Note: the PDK is modified. The flow below ran on ASAP7 with modified .lib files, in which the cells' delays, pin capacitances and power were randomly rescaled. The results are therefore not those of the original ASAP7. The other PDK files (.lef, .gds, wire RC) are unchanged.

--- src/rtl/multi_timer_if.sv ---
// Configuration bus of multi_timer: one write strobe plus the per-channel settings it carries.
// Latency: a write lands in the target channel's shadow registers at the clock edge where we=1.
// Backpressure: none; every write is accepted, and writes to a nonexistent channel are dropped.
//   we       strobe, one write per cycle it is high
//   ch       target channel index
//   period   period P in clk cycles (0 behaves as 1)
//   oneshot  1 = single tick per enable
//   delayed  1 = first tick after P cycles, 0 = immediately
interface multi_timer_if #(
    parameter int CH_W  = 2,
    parameter int CNT_W = 16
);
    logic             we;
    logic [CH_W-1:0]  ch;
    logic [CNT_W-1:0] period;
    logic             oneshot;
    logic             delayed;

    modport master (output we, ch, period, oneshot, delayed);
    modport slave  (input  we, ch, period, oneshot, delayed);
endinterface

--- src/rtl/multi_timer.sv ---
// N-channel programmable tick generator: per-channel period, periodic/one-shot, immediate/delayed first tick.
// Latency: tick is registered; the first immediate tick is high in the cycle after enable is sampled high.
// Backpressure: none; config writes are always accepted and ticks are pulses that need no acknowledge.
//   clk, reset_n   clock and asynchronous active-low reset
//   enable         per-channel level run request
//   sync_restart   one-cycle pulse that re-phases every enabled channel
//   cfg            configuration bus (slave side)
//   tick           one-cycle tick pulses
//   running        channel is in RUN
//   done           one-shot channel has fired and waits for enable to drop
module multi_timer #(
    parameter int          N_CH          = 4,
    parameter int          CNT_W         = 16,
    parameter int unsigned RESET_PERIOD  = 1,
    parameter bit          RESET_DELAYED = 1'b0
) (
    input  logic              clk,
    input  logic              reset_n,
    input  logic [N_CH-1:0]   enable,
    input  logic              sync_restart,
    multi_timer_if.slave      cfg,
    output logic [N_CH-1:0]   tick,
    output logic [N_CH-1:0]   running,
    output logic [N_CH-1:0]   done
);

    localparam logic [CNT_W-1:0] RST_P = CNT_W'(RESET_PERIOD);

    typedef enum logic [1:0] {IDLE, RUN, DONE} state_t;

    state_t           state      [N_CH];
    logic [CNT_W-1:0] cnt        [N_CH];
    logic [CNT_W-1:0] act_period [N_CH];
    logic [CNT_W-1:0] sh_period  [N_CH];
    logic [N_CH-1:0]  sh_oneshot;
    logic [N_CH-1:0]  sh_delayed;
    logic [N_CH-1:0]  oneshot_q;

    // Values a channel starts with: a same-edge config write overrides the shadow copy.
    logic [N_CH-1:0]  hit;
    logic [CNT_W-1:0] start_period [N_CH];
    logic [N_CH-1:0]  start_oneshot;
    logic [N_CH-1:0]  start_delayed;

    // A programmed period of 0 runs as period 1.
    function automatic logic [CNT_W-1:0] eff_pe(input logic [CNT_W-1:0] p);
        return (p == '0) ? CNT_W'(1) : p;
    endfunction

    always_comb begin
        for (int i = 0; i < N_CH; i++) begin
            hit[i]           = cfg.we && (int'(cfg.ch) == i);
            start_period[i]  = hit[i] ? cfg.period  : sh_period[i];
            start_oneshot[i] = hit[i] ? cfg.oneshot : sh_oneshot[i];
            start_delayed[i] = hit[i] ? cfg.delayed : sh_delayed[i];
        end
    end

    always_ff @(posedge clk or negedge reset_n) begin
        if (!reset_n) begin
            tick       <= '0;
            running    <= '0;
            done       <= '0;
            sh_oneshot <= '0;
            sh_delayed <= {N_CH{RESET_DELAYED}};
            oneshot_q  <= '0;
            for (int i = 0; i < N_CH; i++) begin
                state[i]      <= IDLE;
                cnt[i]        <= '0;
                act_period[i] <= RST_P;
                sh_period[i]  <= RST_P;
            end
        end else begin
            for (int i = 0; i < N_CH; i++) begin
                if (hit[i]) begin
                    sh_period[i]  <= cfg.period;
                    sh_oneshot[i] <= cfg.oneshot;
                    sh_delayed[i] <= cfg.delayed;
                end

                if (!enable[i]) begin
                    // Dropping enable wins over everything, including a due tick or a restart.
                    state[i]      <= IDLE;
                    cnt[i]        <= '0;
                    act_period[i] <= sh_period[i];
                    tick[i]       <= 1'b0;
                    running[i]    <= 1'b0;
                    done[i]       <= 1'b0;
                end else if (state[i] == IDLE || sync_restart) begin
                    // Start edge: latch mode and period, the counter is at phase 1 after this edge.
                    state[i]      <= RUN;
                    act_period[i] <= start_period[i];
                    oneshot_q[i]  <= start_oneshot[i];
                    cnt[i]        <= (eff_pe(start_period[i]) == CNT_W'(1)) ? '0 : CNT_W'(1);
                    tick[i]       <= !start_delayed[i];
                    running[i]    <= 1'b1;
                    done[i]       <= 1'b0;
                end else if (state[i] == RUN) begin
                    if (oneshot_q[i] && tick[i]) begin
                        // The single tick is on the output this cycle; park until enable drops.
                        state[i]   <= DONE;
                        cnt[i]     <= '0;
                        tick[i]    <= 1'b0;
                        running[i] <= 1'b0;
                        done[i]    <= 1'b1;
                    end else begin
                        // cnt==0 marks the start of a new period.
                        tick[i] <= (cnt[i] == '0);
                        if (cnt[i] == eff_pe(act_period[i]) - CNT_W'(1)) begin
                            // Wrap: the only point where a new period takes effect mid-run.
                            cnt[i]        <= '0;
                            act_period[i] <= sh_period[i];
                        end else begin
                            cnt[i] <= cnt[i] + CNT_W'(1);
                        end
                    end
                end else begin
                    tick[i]    <= 1'b0;
                    running[i] <= 1'b0;
                    done[i]    <= 1'b1;
                end
            end
        end
    end

endmodule

--- src/flat_wrapper.sv ---
// flat-port wrapper written by rule: the top's interface ports become plain ports
module multi_timer_flat 
#(
    parameter int          N_CH          = 4,
    parameter int          CNT_W         = 16,
    parameter int unsigned RESET_PERIOD  = 1,
    parameter bit          RESET_DELAYED = 1'b0
)
  (clk, reset_n, enable, sync_restart, tick, running, done, cfg_we, cfg_ch, cfg_period, cfg_oneshot, cfg_delayed);
  multi_timer_if #(.CH_W(2), .CNT_W(CNT_W)) cfg_i ();
  input  logic clk;
  input  logic reset_n;
  input  logic [N_CH-1:0] enable;
  input  logic sync_restart;
  output logic [N_CH-1:0] tick;
  output logic [N_CH-1:0] running;
  output logic [N_CH-1:0] done;
  input wire logic [$bits(cfg_i.we)-1:0] cfg_we;
  input wire logic [$bits(cfg_i.ch)-1:0] cfg_ch;
  input wire logic [$bits(cfg_i.period)-1:0] cfg_period;
  input wire logic [$bits(cfg_i.oneshot)-1:0] cfg_oneshot;
  input wire logic [$bits(cfg_i.delayed)-1:0] cfg_delayed;
  assign cfg_i.we = cfg_we;
  assign cfg_i.ch = cfg_ch;
  assign cfg_i.period = cfg_period;
  assign cfg_i.oneshot = cfg_oneshot;
  assign cfg_i.delayed = cfg_delayed;
  multi_timer #(.N_CH(N_CH), .CNT_W(CNT_W), .RESET_PERIOD(RESET_PERIOD), .RESET_DELAYED(RESET_DELAYED)) u_core (.clk(clk), .reset_n(reset_n), .enable(enable), .sync_restart(sync_restart), .cfg(cfg_i), .tick(tick), .running(running), .done(done));
endmodule
--- config.mk ---
export PLATFORM = asap7
export DESIGN_NAME = multi_timer_flat
export DESIGN_NICKNAME = d
export VERILOG_FILES = /design/src/rtl/multi_timer_if.sv /design/src/rtl/multi_timer.sv /design/src/flat_wrapper.sv
export SDC_FILE = /design/constraint.sdc
export NUM_CORES = 1
export LEC_CHECK = 0
export BUFFER_PORTS_ARGS = -buffer_cell BUFx2_ASAP7_75t_R
export CORE_MARGIN = 2.5
export CORE_UTILIZATION = 45
export CORNER = WC
export DETAILED_ROUTE_END_ITERATION = 12
export SLEW_MARGIN = 10
export SYNTH_ARGS = -nofsm -noshare
export SYNTH_HDL_FRONTEND = slang
export SYNTH_SLANG_ARGS = --single-unit
export WC_NLDM_LIB_FILES = /design/modified/asap7sc7p5t_AO_RVT_SS_nldm_211120.lib /design/modified/asap7sc7p5t_INVBUF_RVT_SS_nldm_220122.lib /design/modified/asap7sc7p5t_OA_RVT_SS_nldm_211120.lib /design/modified/asap7sc7p5t_SIMPLE_RVT_SS_nldm_211120.lib /design/modified/asap7sc7p5t_SEQ_RVT_SS_nldm_220123.lib
--- constraint.sdc ---
# times in ps, capacitances in fF
create_clock -name clk -period 1210 [get_ports clk]
set_clock_uncertainty 20 [all_clocks]
set_input_delay 121 -clock clk [delete_from_list [all_inputs] [get_ports clk]]
set_output_delay 121 -clock clk [all_outputs]
set_load 2 [all_outputs]
--- asap7_excerpts/config.mk ---
# Some lines of asap7/config.mk
# A value set with ?= is a default, which the design's own settings replace.
export DONT_USE_CELLS          = *x1p*_ASAP7* *xp*_ASAP7*
export DONT_USE_CELLS          += SDF* ICG*
export IO_PLACER_H             ?= M4
export IO_PLACER_V             ?= M5
export MIN_ROUTING_LAYER       ?= M2
export MIN_CLK_ROUTING_LAYER   ?= M4
export MAX_ROUTING_LAYER       ?= M7
--- asap7_excerpts/tech.lef ---
# Some lines of asap7/lef/asap7_tech_1x_201209.lef
LAYER M2
  TYPE ROUTING ;
  DIRECTION HORIZONTAL ;
  WIDTH 0.018 ;
  PITCH 0.045 0.036 ;
END M2
LAYER M3
  TYPE ROUTING ;
  DIRECTION VERTICAL ;
  PITCH 0.036 ;
  WIDTH 0.018 ;
END M3
LAYER M4
  TYPE ROUTING ;
  DIRECTION HORIZONTAL ;
  PITCH 0.048 ;
  WIDTH 0.024 ;
END M4
LAYER M5
  TYPE ROUTING ;
  DIRECTION VERTICAL ;
  PITCH 0.048 ;
  WIDTH 0.024 ;
END M5
LAYER M6
  TYPE ROUTING ;
  DIRECTION HORIZONTAL ;
  PITCH 0.064 ;
  WIDTH 0.032 ;
END M6
LAYER M7
  TYPE ROUTING ;
  DIRECTION VERTICAL ;
  PITCH 0.064 ;
  WIDTH 0.032 ;
  TYPE ROUTING ;
  DIRECTION VERTICAL ;
END M7
# Some lines of asap7/lef/asap7sc7p5t_28_R_1x_220121a.lef
SITE asap7sc7p5t
  CLASS CORE ;
  SIZE 0.054 BY 0.270 ;
END asap7sc7p5t
--- asap7_excerpts/setRC.tcl ---
# Some lines of asap7/setRC.tcl
# kohm/um and fF/um, for estimates until the routed wires are extracted.
set_layer_rc -layer M2 -resistance 4.62311E-02 -capacitance 1.84542E-01
set_layer_rc -layer M3 -resistance 3.63251E-02 -capacitance 1.53955E-01
set_layer_rc -layer M4 -resistance 2.03083E-02 -capacitance 1.89434E-01
set_layer_rc -layer M5 -resistance 1.93005E-02 -capacitance 1.71593E-01
set_layer_rc -layer M6 -resistance 1.18619E-02 -capacitance 1.76146E-01
set_layer_rc -layer M7 -resistance 1.25311E-02 -capacitance 1.47030E-01
set_wire_rc -signal -resistance 3.23151E-02 -capacitance 1.73323E-01
set_wire_rc -clock -resistance 5.13971E-02 -capacitance 1.44549E-01
--- asap7_excerpts/modified/cells.lib ---
/* modified .lib (not the original values) */
/* An excerpt, not the whole library; the values are the modified ones that the flow read. It holds,
   for a selection of cell families, the type with the most total area after synthesis (run 1). Some
   cells of the worst setup path after layout (run 1) are included. Some of that path's arcs have
   their delay table, with only the index points near the path's slews and loads. Where several
   tables fit an arc's edges, the slowest sets its delay; tables that set no delay on this path are
   left out. The other tables are samples, cut to their first index points. Units and nominal
   conditions, the same in each file, are given once. Everything else is left out. */
/* /design/modified/asap7sc7p5t_AO_RVT_SS_nldm_211120.lib (modified) */
library (asap7sc7p5t_AO_RVT_SS_nldm_211120) {
  delay_model : table_lookup;
  capacitive_load_unit (1,ff);
  leakage_power_unit : "1pW";
  time_unit : "1ps";
  voltage_unit : "1V";
  input_threshold_pct_fall : 50;
  input_threshold_pct_rise : 50;
  nom_voltage : 0.63;
  output_threshold_pct_fall : 50;
  output_threshold_pct_rise : 50;
  slew_lower_threshold_pct_fall : 10;
  slew_lower_threshold_pct_rise : 10;
  slew_upper_threshold_pct_fall : 90;
  slew_upper_threshold_pct_rise : 90;
  lu_table_template (delay_template_7x7_x1) {
    variable_1 : input_net_transition;
    variable_2 : total_output_net_capacitance;
  }
  cell (AO211x2_ASAP7_75t_R) {
    area : 0.23328;
    pin (Y) {
      direction : output;
      function : "(A1 * A2) + (B) + (C)";
      timing () {
        related_pin : "A2";
        timing_sense : positive_unate;
        timing_type : combinational;
        cell_rise (delay_template_7x7_x1) {
          index_1 ("40, 80, 160");
          index_2 ("1.44, 2.88");
          values ( \
            "60.3263, 68.2967", \
            "72.3857, 80.4236", \
            "91.5514, 99.8872" \
          );
        }
      }
    }
    pin (A1) {
      direction : input;
      capacitance : 0.911028;
      rise_capacitance : 0.901241;
      fall_capacitance : 0.911028;
    }
    pin (A2) {
      direction : input;
      capacitance : 0.857496;
      rise_capacitance : 0.852625;
      fall_capacitance : 0.857496;
    }
    pin (B) {
      direction : input;
      capacitance : 0.829442;
      rise_capacitance : 0.820274;
      fall_capacitance : 0.829442;
    }
    pin (C) {
      direction : input;
      capacitance : 0.872347;
      rise_capacitance : 0.872347;
      fall_capacitance : 0.870115;
    }
  }
  cell (AO21x1_ASAP7_75t_R) {
    area : 0.08748;
    leakage_power () {
      value : 941.386;
    }
    pin (Y) {
      direction : output;
      function : "(A1 * A2) + (B)";
    }
    pin (A1) {
      direction : input;
      capacitance : 0.555666;
      rise_capacitance : 0.555666;
      fall_capacitance : 0.547625;
    }
    pin (A2) {
      direction : input;
      capacitance : 0.570512;
      rise_capacitance : 0.570255;
      fall_capacitance : 0.570512;
    }
    pin (B) {
      direction : input;
      capacitance : 0.571472;
      rise_capacitance : 0.567368;
      fall_capacitance : 0.571472;
    }
  }
}
/* /design/modified/asap7sc7p5t_INVBUF_RVT_SS_nldm_220122.lib (modified) */
library (asap7sc7p5t_INVBUF_RVT_SS_nldm_211120) {
  lu_table_template (delay_template_7x7_x1) {
    variable_1 : input_net_transition;
    variable_2 : total_output_net_capacitance;
  }
  cell (BUFx2_ASAP7_75t_R) {
    area : 0.0729;
    leakage_power () {
      value : 1376.71;
    }
    pin (Y) {
      direction : output;
      function : "A";
    }
    pin (A) {
      direction : input;
      capacitance : 0.49637;
      rise_capacitance : 0.49637;
      fall_capacitance : 0.496248;
    }
  }
  cell (BUFx3_ASAP7_75t_R) {
    area : 0.08748;
    pin (Y) {
      direction : output;
      function : "A";
      timing () {
        related_pin : "A";
        timing_sense : positive_unate;
        timing_type : combinational;
        cell_rise (delay_template_7x7_x1) {
          index_1 ("20, 40, 80");
          index_2 ("5.76, 11.52, 23.04");
          values ( \
            "37.9476, 50.7227, 75.7821", \
            "44.7332, 57.4992, 82.5923", \
            "54.8672, 67.7308, 92.7345" \
          );
        }
      }
    }
    pin (A) {
      direction : input;
      capacitance : 0.575953;
      rise_capacitance : 0.575903;
      fall_capacitance : 0.575953;
    }
  }
  cell (INVx1_ASAP7_75t_R) {
    area : 0.04374;
    leakage_power () {
      value : 297.006;
    }
    pin (Y) {
      direction : output;
      function : "!A";
      timing () {
        related_pin : "A";
        timing_sense : negative_unate;
        timing_type : combinational;
        cell_rise (delay_template_7x7_x1) {
          index_1 ("5, 10");
          index_2 ("0.72, 1.44");
          values ( \
            "11.6252, 17.1093", \
            "13.6954, 19.2174" \
          );
        }
      }
    }
    pin (A) {
      direction : input;
      capacitance : 0.665581;
      rise_capacitance : 0.665581;
      fall_capacitance : 0.664829;
    }
  }
}
/* /design/modified/asap7sc7p5t_OA_RVT_SS_nldm_211120.lib (modified) */
library (asap7sc7p5t_OA_RVT_SS_nldm_211120) {
  lu_table_template (delay_template_7x7_x1) {
    variable_1 : input_net_transition;
    variable_2 : total_output_net_capacitance;
  }
  power_lut_template (power_template_7x7_x1) {
    variable_1 : input_transition_time;
    variable_2 : total_output_net_capacitance;
  }
  cell (OA21x2_ASAP7_75t_R) {
    area : 0.10206;
    leakage_power () {
      value : 1123.06;
    }
    pin (Y) {
      direction : output;
      function : "(A1 * B) + (A2 * B)";
      timing () {
        related_pin : "B";
        timing_sense : positive_unate;
        timing_type : combinational;
        when : "(A1 * !A2)";
        cell_rise (delay_template_7x7_x1) {
          index_1 ("10, 20, 40");
          index_2 ("1.44, 2.88");
          values ( \
            "49.4305, 58.1623", \
            "53.2094, 61.958", \
            "60.6831, 69.4266" \
          );
        }
      }
      internal_power () {
        related_pin : "B";
        when : "(!A1 * A2)";
        rise_power (power_template_7x7_x1) {
          index_1 ("5, 10");
          index_2 ("1.44, 2.88, 5.76");
          values ( \
            "0.10324, 0.107776, 0.112001", \
            "0.101796, 0.106172, 0.11047" \
          );
        }
      }
    }
    pin (A1) {
      direction : input;
      capacitance : 0.589956;
      rise_capacitance : 0.584581;
      fall_capacitance : 0.589956;
    }
    pin (A2) {
      direction : input;
      capacitance : 0.624363;
      rise_capacitance : 0.624363;
      fall_capacitance : 0.623467;
    }
    pin (B) {
      direction : input;
      capacitance : 0.611349;
      rise_capacitance : 0.611349;
      fall_capacitance : 0.604379;
    }
  }
}
/* /design/modified/asap7sc7p5t_SIMPLE_RVT_SS_nldm_211120.lib (modified) */
library (asap7sc7p5t_SIMPLE_RVT_SS_nldm_211120) {
  lu_table_template (delay_template_7x7_x1) {
    variable_1 : input_net_transition;
    variable_2 : total_output_net_capacitance;
  }
  power_lut_template (power_template_7x7_x1) {
    variable_1 : input_transition_time;
    variable_2 : total_output_net_capacitance;
  }
  cell (AND3x1_ASAP7_75t_R) {
    area : 0.08748;
    leakage_power () {
      value : 844.368;
    }
    pin (Y) {
      direction : output;
      function : "(A * B * C)";
    }
    pin (A) {
      direction : input;
      capacitance : 0.641942;
      rise_capacitance : 0.640044;
      fall_capacitance : 0.641942;
    }
    pin (B) {
      direction : input;
      capacitance : 0.598026;
      rise_capacitance : 0.598026;
      fall_capacitance : 0.587321;
    }
    pin (C) {
      direction : input;
      capacitance : 0.597101;
      rise_capacitance : 0.597101;
      fall_capacitance : 0.584328;
    }
  }
  cell (AND4x2_ASAP7_75t_R) {
    area : 0.11664;
    pin (Y) {
      direction : output;
      function : "(A * B * C * D)";
      timing () {
        related_pin : "A";
        timing_sense : positive_unate;
        timing_type : combinational;
        cell_rise (delay_template_7x7_x1) {
          index_1 ("40, 80, 160");
          index_2 ("5.76, 11.52");
          values ( \
            "133.334, 169.177", \
            "153.133, 188.967", \
            "183.361, 219.846" \
          );
        }
      }
    }
    pin (A) {
      direction : input;
      capacitance : 0.645744;
      rise_capacitance : 0.645266;
      fall_capacitance : 0.645744;
    }
    pin (B) {
      direction : input;
      capacitance : 0.59687;
      rise_capacitance : 0.59687;
      fall_capacitance : 0.585713;
    }
    pin (C) {
      direction : input;
      capacitance : 0.592624;
      rise_capacitance : 0.592624;
      fall_capacitance : 0.580405;
    }
    pin (D) {
      direction : input;
      capacitance : 0.613301;
      rise_capacitance : 0.613301;
      fall_capacitance : 0.599694;
    }
  }
  cell (NAND2x1_ASAP7_75t_R) {
    area : 0.08748;
    leakage_power () {
      value : 662.935;
    }
    pin (Y) {
      direction : output;
      function : "(!A) + (!B)";
      timing () {
        related_pin : "A";
        timing_sense : negative_unate;
        timing_type : combinational;
        cell_rise (delay_template_7x7_x1) {
          index_1 ("5, 10, 20");
          index_2 ("0.72, 1.44, 2.88");
          values ( \
            "24.1539, 31.8128, 46.8078", \
            "26.807, 34.5317, 49.589", \
            "32.5155, 40.1933, 55.251" \
          );
        }
      }
      internal_power () {
        related_pin : "B";
        rise_power (power_template_7x7_x1) {
          index_1 ("5, 10");
          index_2 ("0.72, 1.44");
          values ( \
            "0.109932, 0.113371", \
            "0.105417, 0.109723" \
          );
        }
      }
    }
    pin (A) {
      direction : input;
      capacitance : 1.19312;
      rise_capacitance : 1.19312;
      fall_capacitance : 1.15122;
    }
    pin (B) {
      direction : input;
      capacitance : 1.19253;
      rise_capacitance : 1.19241;
      fall_capacitance : 1.19253;
    }
  }
  cell (NOR2x1_ASAP7_75t_R) {
    area : 0.08748;
    leakage_power () {
      value : 1000.87;
    }
    pin (Y) {
      direction : output;
      function : "(!A * !B)";
      timing () {
        related_pin : "B";
        timing_sense : negative_unate;
        timing_type : combinational;
        cell_fall (delay_template_7x7_x1) {
          index_1 ("80, 160, 320");
          index_2 ("1.44, 2.88");
          values ( \
            "59.1708, 77.9097", \
            "81.3668, 107.773", \
            "113.073, 149.569" \
          );
        }
      }
    }
    pin (A) {
      direction : input;
      capacitance : 1.3633;
      rise_capacitance : 1.32398;
      fall_capacitance : 1.3633;
    }
    pin (B) {
      direction : input;
      capacitance : 1.3857;
      rise_capacitance : 1.3857;
      fall_capacitance : 1.3832;
    }
  }
  cell (OR3x1_ASAP7_75t_R) {
    area : 0.08748;
    leakage_power () {
      value : 781.131;
    }
    pin (Y) {
      direction : output;
      function : "(A) + (B) + (C)";
      timing () {
        related_pin : "A";
        timing_sense : positive_unate;
        timing_type : combinational;
        cell_rise (delay_template_7x7_x1) {
          index_1 ("5, 10");
          index_2 ("0.72, 1.44, 2.88");
          values ( \
            "22.3309, 27.9881, 38.8286", \
            "24.3554, 30.0404, 40.9319" \
          );
        }
      }
    }
    pin (A) {
      direction : input;
      capacitance : 0.648031;
      rise_capacitance : 0.648031;
      fall_capacitance : 0.647158;
    }
    pin (B) {
      direction : input;
      capacitance : 0.602866;
      rise_capacitance : 0.595085;
      fall_capacitance : 0.602866;
    }
    pin (C) {
      direction : input;
      capacitance : 0.60348;
      rise_capacitance : 0.592938;
      fall_capacitance : 0.60348;
    }
  }
  cell (TIEHIx1_ASAP7_75t_R) {
    area : 0.04374;
    leakage_power () {
      value : 0.519119;
    }
    pin (H) {
      direction : output;
      function : "1";
    }
  }
  cell (XNOR2x2_ASAP7_75t_R) {
    area : 0.16038;
    leakage_power () {
      value : 2033.58;
    }
    pin (Y) {
      direction : output;
      function : "(A * B) + (!A * !B)";
      timing () {
        related_pin : "A";
        timing_sense : negative_unate;
        timing_type : combinational;
        when : "!B";
        cell_rise (delay_template_7x7_x1) {
          index_1 ("40, 80, 160");
          index_2 ("1.44, 2.88");
          values ( \
            "71.6416, 78.8808", \
            "80.7267, 87.881", \
            "92.3348, 99.6262" \
          );
        }
      }
    }
    pin (A) {
      direction : input;
      capacitance : 1.236;
      rise_capacitance : 1.23489;
      fall_capacitance : 1.236;
    }
    pin (B) {
      direction : input;
      capacitance : 1.17654;
      rise_capacitance : 1.17654;
      fall_capacitance : 1.0599;
    }
  }
}
/* /design/modified/asap7sc7p5t_SEQ_RVT_SS_nldm_220123.lib (modified) */
library (asap7sc7p5t_SEQ_RVT_SS_nldm_220123) {
  lu_table_template (delay_template_7x7) {
    variable_1 : input_net_transition;
    variable_2 : total_output_net_capacitance;
  }
  power_lut_template (passive_power_template_7x1) {
    variable_1 : input_transition_time;
  }
  cell (DFFASRHQNx1_ASAP7_75t_R) {
    area : 0.37908;
    leakage_power () {
      value : 1842.02;
    }
    pin (QN) {
      direction : output;
      function : "IQN";
      timing () {
        related_pin : "CLK";
        timing_sense : non_unate;
        timing_type : rising_edge;
        cell_rise (delay_template_7x7) {
          index_1 ("10, 20, 40");
          index_2 ("1.44, 2.88, 5.76");
          values ( \
            "130.66, 151.282, 185.422", \
            "136.361, 156.986, 191.126", \
            "146.951, 167.572, 201.724" \
          );
        }
      }
    }
    pin (CLK) {
      direction : input;
      capacitance : 0.516439;
      rise_capacitance : 0.516439;
      fall_capacitance : 0.515741;
      internal_power () {
        when : "(!D * !RESETN * !SETN * !QN)";
        rise_power (passive_power_template_7x1) {
          index_1 ("5, 10, 20");
          values ( \
            "0.148588, 0.147487, 0.145744" \
          );
        }
      }
    }
    pin (D) {
      direction : input;
      capacitance : 0.628095;
      rise_capacitance : 0.628095;
      fall_capacitance : 0.620815;
    }
    pin (RESETN) {
      direction : input;
      capacitance : 0.83779;
      rise_capacitance : 0.83779;
      fall_capacitance : 0.834269;
    }
    pin (SETN) {
      direction : input;
      capacitance : 1.22143;
      rise_capacitance : 1.22143;
      fall_capacitance : 1.22082;
    }
    ff (IQN,IQNN) {
      clear : "!SETN";
      clocked_on : "CLK";
      next_state : "!D";
      preset : "!RESETN";
    }
  }
}
# results with the modified .lib
# ---- Word-level counts from Yosys, hierarchy flattened
# Index checks and enable logic that the tools add are counted.
dict set report word_totals {
  reg_bits 224
  wordCells 247
  in_bits 28
  output_inout_bits 12
}
dict set report op_classes {
  n_addsub 8
  n_eq_ne 35
  reduce_logical 45
  n_mux 128
}
# operator count
set ops {}
lappend ops {{16-bit 2-to-1 mux} 52}
lappend ops {{16-bit zero test} 12}
lappend ops {{16-bit by 1-bit adder with 16-bit output (second input constant)} 4}
lappend ops {{16-bit by 1-bit equality test with 1-bit output (second input constant)} 4}
lappend ops {{16-bit equality test} 4}
lappend ops {{16-bit by 1-bit subtractor with 16-bit output (second input constant)} 4}
lappend ops {{1-bit 2-to-1 mux} 60}
lappend ops {{3-bit by 1-bit inequality test with 1-bit output (second input constant)} 12}
lappend ops {{2-bit 2-to-1 mux} 16}
lappend ops {{4-bit by 3-bit inequality test with 1-bit output (second input constant)} 4}
lappend ops {{2-bit AND reduction} 8}
lappend ops {{3-bit by 2-bit inequality test with 1-bit output (second input constant)} 4}
lappend ops {{3-bit AND reduction} 4}
lappend ops {{2-bit by 1-bit equality test with 1-bit output (second input constant)} 5}
lappend ops {{2-bit zero test} 5}
lappend ops {{1-bit logical AND} 8}
lappend ops {{2-bit equality test (second input constant)} 2}
lappend ops {{1-bit zero test} 4}
lappend ops {{1-bit logical OR} 4}

# ---- Longest topological paths before layout
# Gate-level depths: netlist (run 1).
dict set report logic_depth {
  word_depth 9
  depth_mapped 12
  depth_no_buf 8
}

# ---- Worst setup path before layout (run 1)
# OpenSTA, ideal clock, no wires.
dict set report synth_path {
  path_type {reg2reg}
  start {register u_core.act_period[35] (netlist bit)}
  end {register u_core.cnt[43] (netlist bit)}
  stages_incl_launch_ff 10
  n_path_buf 1
  slack_ps 96.8
  arrival_time_ps 1034.7
  required_ps 1131.5
  period_less_slack_ps 1113.2
  setup_ps 58.5
  path_cell_list {DFFASRHQNx1 AND4x2 AND4x2 NOR2x2 AND5x1 OR3x1 AND5x2 OAI21x1 BUFx6f AND3x4}
}
dict set report synth_via {
  elab_chain_len 9
}
# element line
set synth_rtl {}
lappend synth_rtl {{start, declared} multi_timer.sv:33} ;# logic [CNT_W-1:0] act_period [N_CH];
lappend synth_rtl {{start signal, assigned by index} multi_timer.sv:85} ;# act_period[i] <= sh_period[i];
lappend synth_rtl {{start signal, assigned by index} multi_timer.sv:92} ;# act_period[i] <= start_period[i];
lappend synth_rtl {{start signal, assigned by index} multi_timer.sv:112} ;# act_period[i] <= sh_period[i];
lappend synth_rtl {{16-bit zero test} multi_timer.sv:47} ;# return (p == '0) ? CNT_W'(1) : p;
lappend synth_rtl {{16-bit 2-to-1 mux (*)} multi_timer.sv:47}
lappend synth_rtl {{16-bit by 1-bit subtractor with 16-bit output (*)} multi_timer.sv:109} ;# if (cnt[i] == eff_pe(act_period[i]) - CNT_W'(1)) begin
lappend synth_rtl {{16-bit equality test (*)} multi_timer.sv:109}
lappend synth_rtl {{16-bit 2-to-1 mux (*)} multi_timer.sv:109}
lappend synth_rtl {{16-bit 2-to-1 mux (*)} multi_timer.sv:99} ;# if (oneshot_q[i] && tick[i]) begin
lappend synth_rtl {{16-bit 2-to-1 mux (*)} multi_timer.sv:98} ;# end else if (state[i] == RUN) begin
lappend synth_rtl {{16-bit 2-to-1 mux (*)} multi_timer.sv:89} ;# end else if (state[i] == IDLE || sync_restart) begin
lappend synth_rtl {{16-bit 2-to-1 mux (*)} multi_timer.sv:81} ;# if (!enable[i]) begin
lappend synth_rtl {{end signal, assigned by index} multi_timer.sv:94} ;# cnt[i] <= (eff_pe(start_period[i]) == CNT_W'(1)) ? '0 : CNT_W'(1);
lappend synth_rtl {{end signal, assigned by index} multi_timer.sv:114} ;# cnt[i] <= cnt[i] + CNT_W'(1);
lappend synth_rtl {{end, declared} multi_timer.sv:32} ;# logic [CNT_W-1:0] cnt [N_CH];
# Every way passes the cells marked *; elsewhere a longest branch is shown, timed or not. The select of a mux whose other input is x is not followed.
# A chain may end at the register's enable or synchronous reset.

# ---- Worst setup path in the final report (run 1)
dict set report layout_path {
  start {register u_core.act_period[36] (netlist bit)}
  end {register u_core.act_period[43] (netlist bit)}
}
dict set report layout_via {
  elab_chain_len 6
}
# element line
set layout_rtl {}
lappend layout_rtl {{16-bit zero test} multi_timer.sv:47}
lappend layout_rtl {{16-bit 2-to-1 mux (*)} multi_timer.sv:47}
lappend layout_rtl {{16-bit by 1-bit subtractor with 16-bit output (*)} multi_timer.sv:109}
lappend layout_rtl {{16-bit equality test (*)} multi_timer.sv:109}
lappend layout_rtl {{3-bit by 1-bit inequality test with 1-bit output (no line) (*)} n/a}
lappend layout_rtl {{3-bit AND reduction (no line) (*)} n/a}
# Every way passes the cells marked *; elsewhere a longest branch is shown, timed or not.

# ---- Cells and area after synthesis (run 1), for the excerpt's cell types
# cell count area_um2
set synth_cell_usage {}
lappend synth_cell_usage {DFFASRHQNx1 224 84.914}
lappend synth_cell_usage {NAND2x1 176 15.396}
lappend synth_cell_usage {OA21x2 114 11.635}
lappend synth_cell_usage {AO21x1 110 9.623}
lappend synth_cell_usage {BUFx2 127 9.258}
lappend synth_cell_usage {XNOR2x2 57 9.142}
lappend synth_cell_usage {AND3x1 99 8.661}
lappend synth_cell_usage {NOR2x1 88 7.698}
lappend synth_cell_usage {OR3x1 76 6.648}
lappend synth_cell_usage {INVx1 106 4.636}
lappend synth_cell_usage {AO211x2 18 4.199}
lappend synth_cell_usage {BUFx3 8 0.700}
lappend synth_cell_usage {AND4x2 3 0.350}
lappend synth_cell_usage {TIEHIx1 1 0.044}
lappend synth_cell_usage {{other types (29)} 411 50.155}
lappend synth_cell_usage {total 1618 223.059}

# ---- Cell delays on the worst setup path of the routed design (run 1)
# Loads are pin plus wire capacitance. Wire resistance can move a delay away from a plain table lookup.
dict set report layout_launch {
  path_type {reg2reg}
  launch_clk_at_ps 123.6
}
# cell arc edge_in_out wire_delay_in_ps in_slew_ps fanout output_load_fF cell_delay_ps out_arrival_ps
set layout_arcs {}
lappend layout_arcs {DFFASRHQNx1 {CLK to QN} {rise to rise} 0.0 20.8 4 3.70 167.1 290.6}
lappend layout_arcs {AND4x2 {B to Y} {rise to rise} 0.2 114.6 6 5.97 164.2 455.1}
lappend layout_arcs {AND4x2 {A to Y} {rise to rise} 0.5 105.1 6 7.23 171.2 626.7}
lappend layout_arcs {NOR2x1 {B to Y} {rise to fall} 1.1 121.2 2 2.11 81.1 709.0}
lappend layout_arcs {XNOR2x2 {A to Y} {fall to rise} 0.2 84.5 1 0.79 78.1 787.2}
lappend layout_arcs {AND4x1 {C to Y} {rise to rise} 0.1 23.3 1 1.45 92.5 879.8}
lappend layout_arcs {AND5x2 {B to Y} {rise to rise} 0.2 58.1 4 4.05 127.5 1007.4}
lappend layout_arcs {BUFx3 {A to Y} {rise to rise} 0.7 76.4 16 15.64 74.4 1082.5}
lappend layout_arcs {AO211x2 {A2 to Y} {rise to rise} 2.8 86.1 1 0.86 70.6 1155.9}
lappend layout_arcs {OA21x2 {B to Y} {rise to rise} 0.1 30.0 1 0.97 54.1 1210.1}
dict set report layout_path_end {
  arrival_time_ps 1210.2
  required_ps 1265.5
  slack_ps 55.4
}

# results with the modified .lib
==> results of run 1 <==
[layout by cell type (no fill, tap or decap), types with 57 or more instances in the layout]
master / Yosys / routed
OR3x1: 76 / 76
BUFx3: 8 / 57
NOR2x1: 88 / 88
OA21x2: 114 / 114
NAND2x1: 176 / 176
TIEHIx1: 1 / 224
AO21x1: 110 / 109
AND3x1: 99 / 99
XNOR2x2: 57 / 57
INVx1: 106 / 106
DFFASRHQNx1: 224 / 224
[worst min-delay path, cell delays in order]
cell,delay [ps]
BUFx2,19
BUFx2,23
BUFx2,24
BUFx8,38
[registers in the layout (all words and copies together), names as in the netlist]
register / count
u_core.cnt: 64
u_core.tick: 4
u_core.sh_period: 64
u_core.sh_oneshot: 4
u_core.done: 4
u_core.act_period: 64
u_core.running: 4
u_core.state: 8
u_core.sh_delayed: 4
u_core.oneshot_q: 4
[cell families after synthesis]
logic type / count (synthesis)
AOI/OAI and AO/OA: 371
DFF: 224
and+or+nand+nor: 692
other: 1
xor gates and xnor gates: 88
buffers and inverters: 242
[what timing repair did]
item / in CTS / in global routing
hold endpoints to repair: 46 / 0
setup endpoints to repair: 0 / 0
hold buffers: 4 / 0
[metal layers]
metal | share of wire | global-route usage | vias up
M1 | - | - | 5829
M2 | 0.40 | 0.181 | 8933
M3 | 0.50 | 0.153 | 693
M4 | 0.078 | 0.0170 | 56
M5 | 0.022 | 0.0126 | 0
M6 | 0 | 0 | 0
M7 | 0 | 0 | -
[report_power, final]
part	internal, mW	leakage [nW]	switching (mW)
registers	0.113	246	0.0239
clock network	0.0542	93.4	0.0731
logic	0.0484	1010	0.0787
[worst paths after layout]
path / end / cells past startpoint / startpoint
worst max-delay path: u_core.act_period[43] / 9 / u_core.act_period[36]
worst min-delay path: u_core.act_period[0] / 4 / reset_n
worst max register to register: u_core.act_period[43] / 9 / u_core.act_period[36]
worst min register to register: u_core.done[0] / 1 / u_core.done[0]
max in group asynchronous: u_core.act_period[48] / 5 / reset_n
min in group clk: u_core.state[4] / 2 / enable[1]
[area by class of cell]
cell class | count | area, um^2
timing repair buffer | 104 | 8.88
sequential | 224 | 84.9
clock buffer | 22 | 5.73
tap | 162 | 4.72
tie | 224 | 9.80
clock inverter | 8 | 0.846
multi-input combinational | 1151 | 123
inverter | 106 | 4.64
fill | 2522 | 242
==> metrics.md, run 1 <==
| Metric | Value |
|---|---|
| Flop2flop setup slack | `55 ps` |
| Share of layout cells above drive strength 1 | `0.269` |
| Simple-Gate Fraction of Synth Area | `0.298` |
| Synth top area cells | `DFFASRHQNx1, NAND2x1, OA21x2, AO21x1, BUFx2` |
| Port bufs | `39` |
| Global-route total usage across every layer | `0.0748` |
| Clock sink total | `224` |
| Final GP Congestion | `0.574` |
| Total global routing overflow | `0` |
| Worst slew pin tran | `247 ps` |
| Top post-synthesis cells by count | `DFFASRHQNx1, NAND2x1, BUFx2, OA21x2, AO21x1` |
| Peak VDD IR | `0.900 mV` |
| Compound-gate portion of the synthesized area | `0.192` |
| Vias in the first global route | `13785` |
| Worst Path Arrival | `1210 ps` |
| Post-synth top area share | `0.381` |
| M4 wire len | `367 um` |
| Via-to-Cell Ratio | `7.75` |
| Most common cell on crit path | `AND4x2` |
| Skew-Pair Late Insertion Delay | `about 130 ps` |
| Cell taking the most area after synthesis | `DFFASRHQNx1` |
| M3 WL | `~2400 um` |
| PD cells | `1620 mW/mm^2` |
| Area Overhead vs Synth | `8.90%` |
| Hold crit path type | `primary input to async pin` |
| Non-filler cells, final | `2001` |
| Peak Freq | `866 MHz` |
| Initial DRT Pass Iterations | `4` |
| Largest family of logic cells by synthesized area | `simple AND/OR/NAND/NOR gates` |
| CTS clk-pin slew, worst paths | `24 ps` |
| First-pass GRT wire length | `7360 um` |
| Die Width | `27.3 um` |
| Ports | `40` |
| FP Rows | `81` |
| M2 wire length | `1900 um` |
| Tmin final | `1155 ps` |
| Setup bufs post-CTS | `0` |
| XOR/XNOR share of the synthesized area | `0.0633` |
| # diodes | `0` |
| Syn Area/Cell | `0.138 um^2` |
| Setup tns final | `0 ps` |
| Die Span Y | `27.3 um` |
| Routed Antenna Nets | `0` |
| Initial Util | `0.460` |
| Top-count cell post-synth | `DFFASRHQNx1` |
| Fin crit share | `0.954` |
| Routed wire length | `4730 um` |
| Critical Path RT | `between 1000 and 1500 ps` |
| Placed cells | `1965` |
| Total CTS buffers | `17` |
| Setup WS post-layout | `55.4 ps` |
| Total power | `around 0.39 mW` |
| Final hold violations | `0` |
| Leakage | `approximately 1300 nW` |
| # DRC | `0` |
| Adder-cell share of the synthesized area | `0` |
| Worst-path cell chain | `AND4x2 -> AND4x2 -> NOR2x1 -> XNOR2x2 -> AND4x1 -> AND5x2 -> BUFx3 -> AO211x2 -> OA21x2` |
| Status | `finished clean` |
| Mapped Area | `223 um^2` |
| CTS tree | `done` |
| DRT iter0 DRCs | `437` |
| Core Region | `485 um^2` |
| DIE AREA | `743 um^2` |
| Post-synthesis cell count | `1618` |
| Post-DP Area | `236 um^2` |
| Finished Cell Area | `around 240 um^2` |
| Largest delay share family, worst path | `simple AND/OR/NAND/NOR gates` |
| Startpoint types | `flip-flop` |
| CTS max path bufs | `3` |
| Max-cap viol count | `0` |
| Worst rel slew slack | `0.229` |
| CP peak stage delay | `171 ps` |
| Ys flop type | `DFFASRHQNx1` |
| Buf/Inv on CP | `1` |
| Final setup vio count | `0` |
| Ys async rst share | `1.00` |
| Routed len/inst | `2.36 um` |
| Largest net degree at the start of global routing | `57` |
| Synth cell types | `43` |
| WS Path Type | `flip-flop to flip-flop` |
| CP Capture Type | `flip-flop` |
| Via count | `around 16000` |
| Worst Hold Slack | `20.8 ps` |
| CP max FO | `16` |
| Yosys warns | `1` |
| Pre-CTS WS | `between 40 and 50 ps` |
| CP max stage cell | `AND4x2` |
| Htree depth | `1` |
| Synth Register Bits | `224` |
| Final Core Density | `0.500` |
| Fin. max-slew vios | `0` |
| Root buffer cell | `BUFx8` |
| RSZ-0062 raised after global routing | `false` |
| Sequential fraction of the synthesis area | `0.381` |
| Post-layout net count | `roughly 1900` |
| DP Wirelength | `3400 um` |
No activity file was read; power rests on OpenSTA's default activity.
==> run 2: changes to the inputs <==
--- a/config.mk
+++ b/config.mk
@@ -7,9 +7,10 @@
 export LEC_CHECK = 0
 export BUFFER_PORTS_ARGS = -buffer_cell BUFx2_ASAP7_75t_R
 export CORE_MARGIN = 2.5
-export CORE_UTILIZATION = 45
+export CORE_UTILIZATION = 62
 export CORNER = WC
 export DETAILED_ROUTE_END_ITERATION = 12
+export PLACE_DENSITY = 0.81
 export SLEW_MARGIN = 10
 export SYNTH_ARGS = -nofsm -noshare
 export SYNTH_HDL_FRONTEND = slang
==> constraint.sdc (replaced) <==
# times in ps, capacitances in fF
create_clock -name clk -period 1390 [get_ports clk]
set_clock_uncertainty 20 [all_clocks]
set_input_delay 139 -clock clk [delete_from_list [all_inputs] [get_ports clk]]
set_output_delay 139 -clock clk [all_outputs]
set_load 2 [all_outputs]
# results with the modified .lib
==> metrics.md, run 2 (same netlist as run 1, synthesis figures left out) <==
| Metric | Value |
|---|---|
| Status | `finished clean` |
| DIE AREA | `574 um^2` |
| Total CTS buffers | `31` |
| Area Overhead vs Synth | `8.31%` |
| PD cells | `1440 mW/mm^2` |
| Reg2reg start | `u_core.act_period[8]` |
| Die Span Y | `around 24 um` |
| Ports | `40` |
| Startpoint types | `flip-flop` |
| CTS clk-pin slew, worst paths | `25 ps` |
| Port bufs | `39` |
| Hold EP | `u_core.sh_oneshot[1]` |
| Final hold violations | `0` |
| Largest regs | `u_core.act_period x64, u_core.cnt x64, u_core.sh_period x64` |
| Core Region | `352 um^2` |
| Initial DRT Pass Iterations | `4` |
| M4 wire len | `497 um` |
| Flop2flop setup slack | `164 ps` |
| Via count | `approximately 16000` |
| Critical Path RT | `1473 ps` |
| WS Path Type | `flip-flop to flip-flop` |
| Via-to-Cell Ratio | `7.89` |
| Worst rel slew slack | `0.0681` |
| Root buffer cell | `BUFx4` |
| Area of the multi-input gates | `~120 um^2` |
| Final GP Congestion | `0.583` |
| Worst slew pin tran | `298 ps` |
| Sequential cell area | `84.9 um^2` |
| # DRC | `0` |
| Hold crit path type | `primary input to flip-flop` |
| CTS max path bufs | `3` |
| DRT iter0 DRCs | `~480` |
| M3 WL | `2250 um` |
| Peak Freq | `815 MHz` |
| Global-route total usage across every layer | `0.0886` |
| Routed Antenna Nets | `0` |
| Clock sink total | `between 200 and 250` |
| CP max FO | `35` |
| DP Wirelength | `3170 um` |
| Fin. max-slew vios | `0` |
| Final setup vio count | `0` |
| Vias in the first global route | `14035` |
| Share of layout cells above drive strength 1 | `0.269` |
| Initial Util | `0.633` |
| Largest net degree at the start of global routing | `83` |
| # diodes | `0` |
| R2r endpoint | `u_core.cnt[11]` |
| Max-cap viol count | `0` |
| Fin crit share | `0.882` |
| CP Capture Type | `flip-flop` |
| CTS tree | `done` |
| Non-filler cells, final | `a little under 2000` |
| RSZ-0062 raised after global routing | `false` |
| Hold Path Origin | `cfg_oneshot` |
| Final-layout fill cell count | `1805` |
| Die Width | `24.0 um` |
| R2R cell count | `9` |
| Placed cells | `1915` |
| Setup bufs post-CTS | `0` |
| Htree depth | `1` |
| Post-layout net count | `1845` |
| Routed wire length | `4370 um` |
| Total global routing overflow | `0` |
| Peak VDD IR | `0.697 mV` |
| First-pass GRT wire length | `7010 um` |
| Tmin final | `between 1000 and 1500 ps` |
| Routed len/inst | `2.21 um` |
| Leakage | `roughly 1300 nW` |
| M2 wire length | `1520 um` |
| FP Rows | `69` |
| Skew-Pair Late Insertion Delay | `161 ps` |
| Setup tns final | `0 ps` |
| Highest-count cells in the layout ignoring fill and taps | `DFFASRHQNx1, TIEHIx1, NAND2x1` |
| Worst Path Arrival | `1309 ps` |
| Cell depth of the worst min-delay path | `2` |
==> run 2: cell types whose count changed in the layout (fill, tap and decap cells not counted), moves of 2 or more <==
cell / delta
BUFx16f: -14
BUFx3: -25
BUFx4: +12
BUFx6f: +7
BUFx8: +25
INVx4: -2
==> run 2: how the worst max path moves through the flow <==
stage,startpoint,endpoint,slack (ps)
after global placement,u_core.act_period[37],u_core.act_period[46],188
after global routing,u_core.act_period[37],u_core.act_period[45],134
after CTS,u_core.act_period[37],u_core.act_period[47],164
after floorplan,u_core.act_period[35],u_core.cnt[43],277
after detailed placement,u_core.act_period[37],u_core.act_period[32],167
final,u_core.act_period[8],u_core.cnt[11],164
==> run 2: repair_timing <==
action | CTS | global route
hold buffers | 2 | 3
endpoints found under the hold margin | 47 | 5
setup endpoints to repair | 0 | 0
==> run 2: critical path, stage by stage, from the launching register on <==
cell and delay [ps]:
DFFASRHQNx1 182, AND4x2 165, AND2x2 107, AND5x1 127, XNOR2x2 86, AND3x1 57, NAND3x1 47, BUFx3 109
OA21x2 154, OA211x2 98
==> run 2: per-stage QoR <==
step	hold slack, ps	total power, mW	utilization	area, um^2	setup slack (ps)
6_report	19.0	0.348	0.686	242	164
5_1_grt	6.92	0.362	0.686	242	134
4_1_cts	1.46	0.348	0.685	241	164
3_5_place_dp	120	0.229	0.661	233	167
3_3_place_gp	117	0.227	0.661	233	188
2_1_floorplan	53.5	0.213	-	233	277
==> run 2: power by group <==
group          total (mW)  switching [mW]  internal (mW)  leakage (nW)
sequential          0.123          0.0241         0.0986           246
combinational       0.106          0.0644         0.0405           972
clock               0.119          0.0618         0.0571           108
==> run 2: cell type report <==
class	instances	share of cell area
timing repair buffer	79	0.0275
clock buffer	52	0.0325
multi-input combinational	1151	0.511
clock inverter	5	0.00139
sequential	224	0.351
tap	138	0.0167
tie	224	0.0406
inverter	106	0.0192
==> run 2: metal layers <==
metal / part of all wire / GRT usage
M2: 0.35 / 0.210
M3: 0.52 / 0.185
M4: 0.11 / 0.0180
M5: 0.023 / 0.0152
M6: 0 / 0
M7: 0 / 0
==> run 3: changes to the inputs <==
--- a/config.mk
+++ b/config.mk
@@ -10,6 +10,7 @@
 export CORE_UTILIZATION = 62
 export CORNER = WC
 export DETAILED_ROUTE_END_ITERATION = 12
+export MAX_ROUTING_LAYER = M5
 export PLACE_DENSITY = 0.81
 export SLEW_MARGIN = 10
 export SYNTH_ARGS = -nofsm -noshare
# results with the modified .lib
==> metrics.md, run 3 (same netlist as run 1, synthesis figures left out) <==
| Metric | Value |
|---|---|
| Startpoint types | `flip-flop` |
| Hold EP | `u_core.sh_oneshot[2]` |
| Sequential cell area | `between 80 and 90 um^2` |
| Total global routing overflow | `0` |
| # diodes | `0` |
| CTS max path bufs | `3` |
| Setup bufs post-CTS | `0` |
| Area Overhead vs Synth | `7.99%` |
| Hold crit path type | `primary input to flip-flop` |
| Peak Freq | `823 MHz` |
| DIE AREA | `574 um^2` |
| Post-layout net count | `1844` |
| Most common cell on crit path | `BUFx3` |
| DRT iter0 DRCs | `502` |
| Routed len/inst | `about 2.2 um` |
| Routed Antenna Nets | `0` |
| Htree depth | `1` |
| R2r endpoint | `u_core.act_period[45]` |
| Clock sink total | `224` |
| Highest-count cells in the layout ignoring fill and taps | `DFFASRHQNx1, TIEHIx1, NAND2x1` |
| Worst-path cell chain | `AND3x1 -> BUFx3 -> AND4x2 -> NOR2x1 -> XNOR2x2 -> AND4x1 -> AND5x2 -> BUFx3 -> AOI21x1 -> BUFx3 -> BUFx3 -> OAI21x1` |
| Final setup vio count | `0` |
| CP max stage cell | `DFFASRHQNx1` |
| Global-route total usage across every layer | `0.117` |
| M3 WL | `2310 um` |
| Final GP Congestion | `between 0.6 and 0.7` |
| Non-filler cells, final | `1974` |
| # DRC | `0` |
| Ports | `40` |
| Max-cap viol count | `0` |
| Critical Path RT | `1472 ps` |
| M4 wire len | `493 um` |
| Reg2reg start | `u_core.act_period[37]` |
| FP Rows | `69` |
| CP peak stage delay | `between 200 and 250 ps` |
| DP Wirelength | `approximately 3200 um` |
| RSZ-0062 raised after global routing | `false` |
| Worst slew pin tran | `between 200 and 300 ps` |
| Tmin final | `1215 ps` |
| WS Path Type | `flip-flop to flip-flop` |
| CP Capture Type | `flip-flop` |
| First-pass GRT wire length | `7090 um` |
| Initial Util | `0.633` |
| Skew-Pair Late Insertion Delay | `160 ps` |
| Largest regs | `u_core.act_period x64, u_core.cnt x64, u_core.sh_period x64` |
| Final Core Density | `0.684` |
| Port bufs | `39` |
| Peak VDD IR | `about 0.74 mV` |
| CTS clk-pin slew, worst paths | `25 ps` |
| Share of layout cells above drive strength 1 | `0.267` |
| Fin. max-slew vios | `0` |
| Status | `finished clean` |
| Total CTS buffers | `31` |
| Core Region | `352 um^2` |
| Largest net degree at the start of global routing | `60` |
| Area of the multi-input gates | `123 um^2` |
| Die Span Y | `24.0 um` |
| Via-to-Cell Ratio | `just under 8` |
| R2R cell count | `12` |
| Die Width | `24.0 um` |
| M2 wire length | `1540 um` |
| Vias in the first global route | `around 14000` |
| CP max FO | `19` |
| Initial DRT Pass Iterations | `6` |
| Root buffer cell | `BUFx4` |
| Largest delay share family, worst path | `simple AND/OR/NAND/NOR gates` |
| Setup tns final | `0 ps` |
| CTS tree | `done` |
| Flop2flop setup slack | `175 ps` |
| Buf/Inv on CP | `4` |
| Hold Path Origin | `cfg_oneshot` |
| Worst Path Arrival | `between 1000 and 1500 ps` |
| Leakage | `1320 nW` |
| Cell depth of the worst min-delay path | `2` |
| Worst Hold Slack | `19.3 ps` |
| Fin crit share | `0.874` |
| Hold_buf cts | `6` |
| PD cells | `1420 mW/mm^2` |
| Routed wire length | `4440 um` |
| Placed cells | `1912` |
| Final hold violations | `0` |
| Final-layout fill cell count | `1862` |
| Worst rel slew slack | `0.146` |
| Via count | `between 15000 and 20000` |
run 3: worst reg2reg max path: cells and delay by family (launching register included):
kind	cells	stage delay, ps
buffers and inverters	4	225
XOR/XNOR	1	77
AO/OA/AOI/OAI	2	97
flip-flops	1	206
AND/OR/NAND/NOR	5	535
run 3: layout make-up:
| cell class | count | share of cell area |
|---|---|---|
| multi-input combinational | 1151 | 0.512 |
| sequential | 224 | 0.352 |
| tie | 224 | 0.0407 |
| clock buffer | 50 | 0.0302 |
| timing repair buffer | 78 | 0.0276 |
| inverter | 106 | 0.0192 |
| tap | 138 | 0.0167 |
| clock inverter | 3 | 0.000908 |
run 3: per-layer routing:
layer  track usage  share of wire  vias to the layer above
M6               -              0                        0
M1               -              -                     5813
M3           0.191           0.52                      956
M5          0.0139          0.022                        0
M2           0.208           0.35                     8741
M4          0.0210           0.11                       86
M7               -              0                        -
run 3: worst max path at each step:
| stage | from | to | slack [ps] | cells past startpoint |
|---|---|---|---|---|
| floorplan | u_core.act_period[35] | u_core.cnt[43] | 277 | 9 |
| global placement | u_core.act_period[37] | u_core.act_period[46] | 187 | 10 |
| detailed placement | u_core.act_period[37] | u_core.act_period[42] | 168 | 10 |
| CTS | u_core.act_period[37] | u_core.act_period[42] | 162 | 10 |
| global route | u_core.act_period[51] | u_core.cnt[62] | 144 | 8 |
| finish | u_core.act_period[37] | u_core.act_period[45] | 175 | 12 |
run 3: per-stage QoR:
step	cell area [um^2]	total power, mW	worst slack (ps)
2_1_floorplan	233	0.213	277
3_3_place_gp	233	0.227	187
3_5_place_dp	233	0.229	168
4_1_cts	241	0.341	162
5_1_grt	241	0.355	144
6_report	241	0.341	175
run 3: report_power, final:
group / internal, mW / switching [mW]
Sequential: 0.0986 / 0.0252
Combinational: 0.0404 / 0.0636
Clock: 0.0527 / 0.0595
